## src/rtl/mcycle_sequencer.sv

```systemverilog
// -----------------------------------------------------------------------------
// mcycle_sequencer
//
// Machine-cycle / T-state sequencer for the CPU core. Steps T1..T4 inside each
// M-cycle and M1..Mn inside each instruction. Latches the fetched opcode and
// produces the instruction-boundary strobe (m1t1), the register-file write
// window (wb_slot), the end-of-instruction flag (instr_done) and the HALT
// status.
//
// Ports:
//   clk          system clock, rising-edge active
//   rst          asynchronous reset, active low
//   op_next      opcode byte from the bus, captured at the M1 T3->T4 edge
//   mcycles      instruction length from the decoder, captured at M1 T4->T1
//   decode_valid qualifies mcycles (0 -> length of 1)
//   halt_req     current instruction is HALT, honoured only at the final T4
//   wake         interrupt pending, leaves HALT / suppresses HALT entry
//   wait_n       memory wait (active low), honoured only with the macro below
//   tstate       0..3 = T1..T4
//   mcycle       0-based M-cycle index (0 = M1)
//   m1t1         high for the T1 clock of M1
//   opcode       latched opcode
//   op_strobe    one-clock pulse in M1 T4
//   wb_slot      high in T4 of every M-cycle
//   instr_done   high in T4 of the final M-cycle
//   halted       high while in HALT
//
// Build option:
//   GB_WAIT_STATE_EN  when defined, wait_n=0 sampled in T2 holds the
//                     sequencer in T2 for one more clock.
// -----------------------------------------------------------------------------
module mcycle_sequencer #(
    parameter int MCYCLE_W = 3
) (
    input  logic                clk,
    input  logic                rst,
    input  logic [7:0]          op_next,
    input  logic [MCYCLE_W-1:0] mcycles,
    input  logic                decode_valid,
    input  logic                halt_req,
    input  logic                wake,
    input  logic                wait_n,
    output logic [1:0]          tstate,
    output logic [MCYCLE_W-1:0] mcycle,
    output logic                m1t1,
    output logic [7:0]          opcode,
    output logic                op_strobe,
    output logic                wb_slot,
    output logic                instr_done,
    output logic                halted
);

    typedef enum logic [1:0] {
        IDLE = 2'd0,
        RUN  = 2'd1,
        HALT = 2'd2
    } state_t;

    state_t              state_reg;
    logic [MCYCLE_W-1:0] len_reg;
    logic [MCYCLE_W-1:0] len_eff;
    logic [MCYCLE_W-1:0] last_m;
    logic                stall;

    // Effective length: an unqualified or zero length means a 1-M-cycle
    // instruction, so len-1 can never wrap.
    assign len_eff = (decode_valid && (mcycles != '0)) ? mcycles : MCYCLE_W'(1);

    // During M1 the length register still holds the previous instruction's
    // value, so the final-M-cycle test looks straight at the decoder output.
    // This also lets instr_done be registered for a 1-M-cycle instruction.
    assign last_m = (mcycle == '0) ? (len_eff - MCYCLE_W'(1))
                                   : (len_reg - MCYCLE_W'(1));

`ifdef GB_WAIT_STATE_EN
    assign stall = (tstate == 2'd1) && !wait_n;
`else
    // Port kept for interface stability; it has no effect in this build.
    logic wait_unused;
    assign wait_unused = wait_n;
    assign stall       = 1'b0;
`endif

    always_ff @(posedge clk or negedge rst) begin
        if (!rst) begin
            state_reg  <= IDLE;
            len_reg    <= MCYCLE_W'(1);
            tstate     <= 2'd0;
            mcycle     <= '0;
            m1t1       <= 1'b0;
            opcode     <= 8'h00;
            op_strobe  <= 1'b0;
            wb_slot    <= 1'b0;
            instr_done <= 1'b0;
            halted     <= 1'b0;
        end else begin
            // Single-clock pulses clear unless re-armed below. During a
            // wait-state hold we are in T2, where all of them are already 0.
            m1t1       <= 1'b0;
            op_strobe  <= 1'b0;
            wb_slot    <= 1'b0;
            instr_done <= 1'b0;

            case (state_reg)
                IDLE: begin
                    state_reg <= RUN;
                    tstate    <= 2'd0;
                    mcycle    <= '0;
                    m1t1      <= 1'b1;
                    halted    <= 1'b0;
                end

                RUN: begin
                    if (!stall) begin
                        case (tstate)
                            2'd0: tstate <= 2'd1;
                            2'd1: tstate <= 2'd2;
                            2'd2: begin
                                // Entering T4: set up its registered flags.
                                tstate     <= 2'd3;
                                wb_slot    <= 1'b1;
                                instr_done <= (mcycle == last_m);
                                if (mcycle == '0) begin
                                    opcode    <= op_next;
                                    op_strobe <= 1'b1;
                                end
                            end
                            default: begin
                                // T4 -> T1: advance the M-cycle.
                                tstate <= 2'd0;
                                if (mcycle == '0) begin
                                    len_reg <= len_eff;
                                end
                                if (mcycle == last_m) begin
                                    mcycle <= '0;
                                    if (halt_req && !wake) begin
                                        state_reg <= HALT;
                                        halted    <= 1'b1;
                                    end else begin
                                        m1t1 <= 1'b1;
                                    end
                                end else begin
                                    mcycle <= mcycle + MCYCLE_W'(1);
                                end
                            end
                        endcase
                    end
                end

                HALT: begin
                    tstate <= 2'd0;
                    mcycle <= '0;
                    if (wake) begin
                        state_reg <= RUN;
                        halted    <= 1'b0;
                        m1t1      <= 1'b1;
                    end
                end

                default: begin
                    state_reg <= IDLE;
                    halted    <= 1'b0;
                end
            endcase
        end
    end

endmodule

```

## config.mk

```make
export PLATFORM = ihp-sg13g2
export DESIGN_NAME = mcycle_sequencer
export DESIGN_NICKNAME = d
export VERILOG_FILES = /design/src/rtl/mcycle_sequencer.sv
export SDC_FILE = /design/constraint.sdc
export NUM_CORES = 1
export LEC_CHECK = 0
export BUFFER_PORTS_ARGS = -buffer_cell sg13g2_buf_2
export CAP_MARGIN = 0
export CORE_MARGIN = 25
export CORE_UTILIZATION = 47
export DETAILED_ROUTE_END_ITERATION = 12
export PLACE_DENSITY_LB_ADDON = 0.05
export SLEW_MARGIN = 10
export SYNTH_ARGS = -nofsm -noshare
export SYNTH_HDL_FRONTEND = slang
export SYNTH_SLANG_ARGS = --single-unit
```

## constraint.sdc

```tcl
create_clock -name clk -period 1.1 [get_ports clk]
set_input_delay 0.055 -clock clk [delete_from_list [all_inputs] [get_ports clk]]
set_output_delay 0.055 -clock clk [all_outputs]
set_load 0.01 [all_outputs]
```

==> impl_metrics.ini <==
[power_and_ir_drop]
p_clk_share_pct = 9.1
swShare_pct = 27.7
intPower_w = 0.00220
combPwrFrac_pct = 36.5
peakVddDrop_mv = 7.98
pwr_density_cell_nw_per_um2 = 1210
seq_power_share_pct = 54.4
p_sw_w = 0.000841
power.leakage_nw = 98.7

[cells_and_area]
largest_register_ffs = 8
n_antenna_cell = 0
layout.nets = 188
drive_above_1_share_pct = 29.7
syn_to_final_growth_pct = 25.8
register_area_um2 = 1080
fillers = 222
multi_input_area_um2 = 827

[synth]
synth_seq_cells = 22
synthTopCellsByArea = dfrbpq_1, mux2_1, nand2_1
syn_area_per_cell_um2 = 18.2
syn_inst = 110
netlist_area_um2 = 2000
synth_commonest_cells = dfrbpq_1, mux2_1, nand2_1, inv_1, nor2_1
synth_area_leader_cell = dfrbpq_1
seq_area_frac_synth_pct = 53.9
yosysUniqueCellTypes = 22
synthMostInstantiatedCell = dfrbpq_1
yosysWarnings = 1
syn_nets = 127
synthFlopType = dfrbpq_1
synth_top_area_share_pct = 53.9

[clock_network]
cts_tree = done
path_clk_slew_ns = 0.07
cts_buffers = 5
clockRootBuffer = buf_2
htreeDepth = 2
cts.path.max_buffers = 2
clk_latency_ns = 0.19
clock_sinks = 22

[sta]
max-slew-margin-rel_pct = 91.0
slew_viol_final = 0
fin_skew_ns = 0.00387
fin_hold_ws_ns = 0.0455
finalHoldViolations = 0
rsz0062_at_grt = true
period_needed_ns = 1.17
drv_fanout = 0
worst_slew_pin_slew_ns = 0.227
tns_ns = -0.384
setup_ws_ns = -0.0693
finalCritPeriodShare_pct = 106
setup_viol = 7
max_freq_mhz = 855

[routing]
wl_per_cell_um = 23.6
vias_per_cell = 5.49
metal2_length_um = 2260
metal3_length_um = 1740
wl_um = 4060
wl_metal4_um = 70
drt_iter0_drc = 91
vias = 944
dr.pass1.iters = 4
remaining_drc_errors = 0
ant_nets = 0

[critical_path]
path_class = flop to flop
start_kind = flop
r2r-end = mcycle[1]
crit_start = mcycle[0]
worstPathMaxFanout = 5
required_ns = 1.18
crit_path_end_kind = flop
r2r_slack_ns = -0.07
r2r_cells = 7
cp-endpoint = mcycle[1]
r2r_start = mcycle[0]
worstPathArrival_ns = 1.24

[floorplanning]
num_rows = 16
dieArea_um2 = 13300
core-area_um2 = 3920
io_pins = 35
n_tap_cell = 0
die_w_um = 115
start_util_pct = 51.1
die_y_um = 115

[grt]
first_global_vias = 1003
grt_pass1_wl_um = 6470
overflow = 0
grt_max_degree = 9
antenna_found_initial = 0
track_usage_pct = 4.40

[place]
gp_congestion = 0.500
port_buffers = 33
hpwl_um = 3350

[outcome]
outcome = complete, but fails checks
violations = negative setup slack

[job]
cap_violations = 0

[min_path]
holdPathStages = 2
holdCritPathClass = input pin to flop
hold_start = op_next[0]
-- final cells by class --
cell class | count | area share, %
Timing Repair Buffer | 57 | 19.5
Clock buffer | 6 | 2.09
Clock inverter | 2 | 0.432
Multi-Input combinational cell | 75 | 32.9
Inverter | 10 | 2.16
Sequential cell | 22 | 43.0
-- worst max-delay path: stages, from the launching register on --
cell      delay (ns)
dfrbpq_2        0.21
buf_1           0.08
nor2_1          0.08
mux2_1          0.17
mux2_1          0.13
mux2_2          0.18
a21o_1          0.13
a22oi_1         0.07
-- how the worst min path moves through the flow --
stage | to | slack, ns
5_1_grt | opcode[0] | 0.01
3_3_place_gp | halted | 0.20
6_report | opcode[0] | 0.05
2_1_floorplan | halted | 0.11
4_1_cts | opcode[0] | 0.03
3_5_place_dp | halted | 0.20
-- kinds of logic (layout without fill, tap and decap cells) --
logic type,Yosys count,after routing,share of synthesized area (%)
and+or+nand+nor,42,42,18.0
DFF,22,22,53.9
AOI/OAI and AO/OA,17,17,8.43
muxes,14,14,12.7
buffers and inverters,13,75,5.53
xor gates and xnor gates,2,2,1.45
-- timing repair --
item | in CTS | in global routing
hold buffers | 1 | 0
hold endpoints to repair | 1 | 0
gates cloned | 0 | 0
setup buffers | 1 | 2
pin swaps | 2 | 3
resized for setup | 2 | 2
endpoints found under the setup margin | 7 | 14
-- metrics by stage --
step / cell area, µm² / power, W / worst slack [ns] / utilization [%] / std cells
2_1_floorplan: 2010 / 0.00232 / -0.0194 / - / 110
3_5_place_dp: 2400 / 0.00275 / -0.0232 / 61.3 / 160
5_1_grt: 2520 / 0.00325 / -0.140 / 64.3 / 172
6_report: 2520 / 0.00304 / -0.0693 / 64.3 / 172
3_3_place_gp: 2400 / 0.00271 / -0.00593 / 61.3 / 160
4_1_cts: 2490 / 0.00304 / -0.0130 / 63.7 / 170
-- cells in the final DEF, fill, tap and decap left out, drive strengths merged, types with 2 or more instances in the layout --
cell type and n:
a21oi 6, o21ai 6, mux2 14, a22oi 2, inv 12, nand3 5
nor3 5, and2 5, nor2 10, dfrbpq 22, nand2 11, a21o 3
buf 62, nand2b 2
-- power by group through the flow --
stage / combinational, W / sequential (W) / clock, W
floorplan: 0.000612 / 0.00171 / 0
global placement: 0.00105 / 0.00167 / 0
detailed placement: 0.00107 / 0.00168 / 0
CTS: 0.00109 / 0.00166 / 0.000288
global route: 0.00124 / 0.00168 / 0.000320
finish: 0.00111 / 0.00165 / 0.000278
-- routing by layer --
layer,vias up,global-route usage (%),share of wire [%]
Metal1,512,-,-
Metal2,417,11.6,56
Metal3,15,6.60,43
Metal4,0,0,1.7
Metal5,-,0,0
Note: power is estimated with default switching activity, not from simulation.
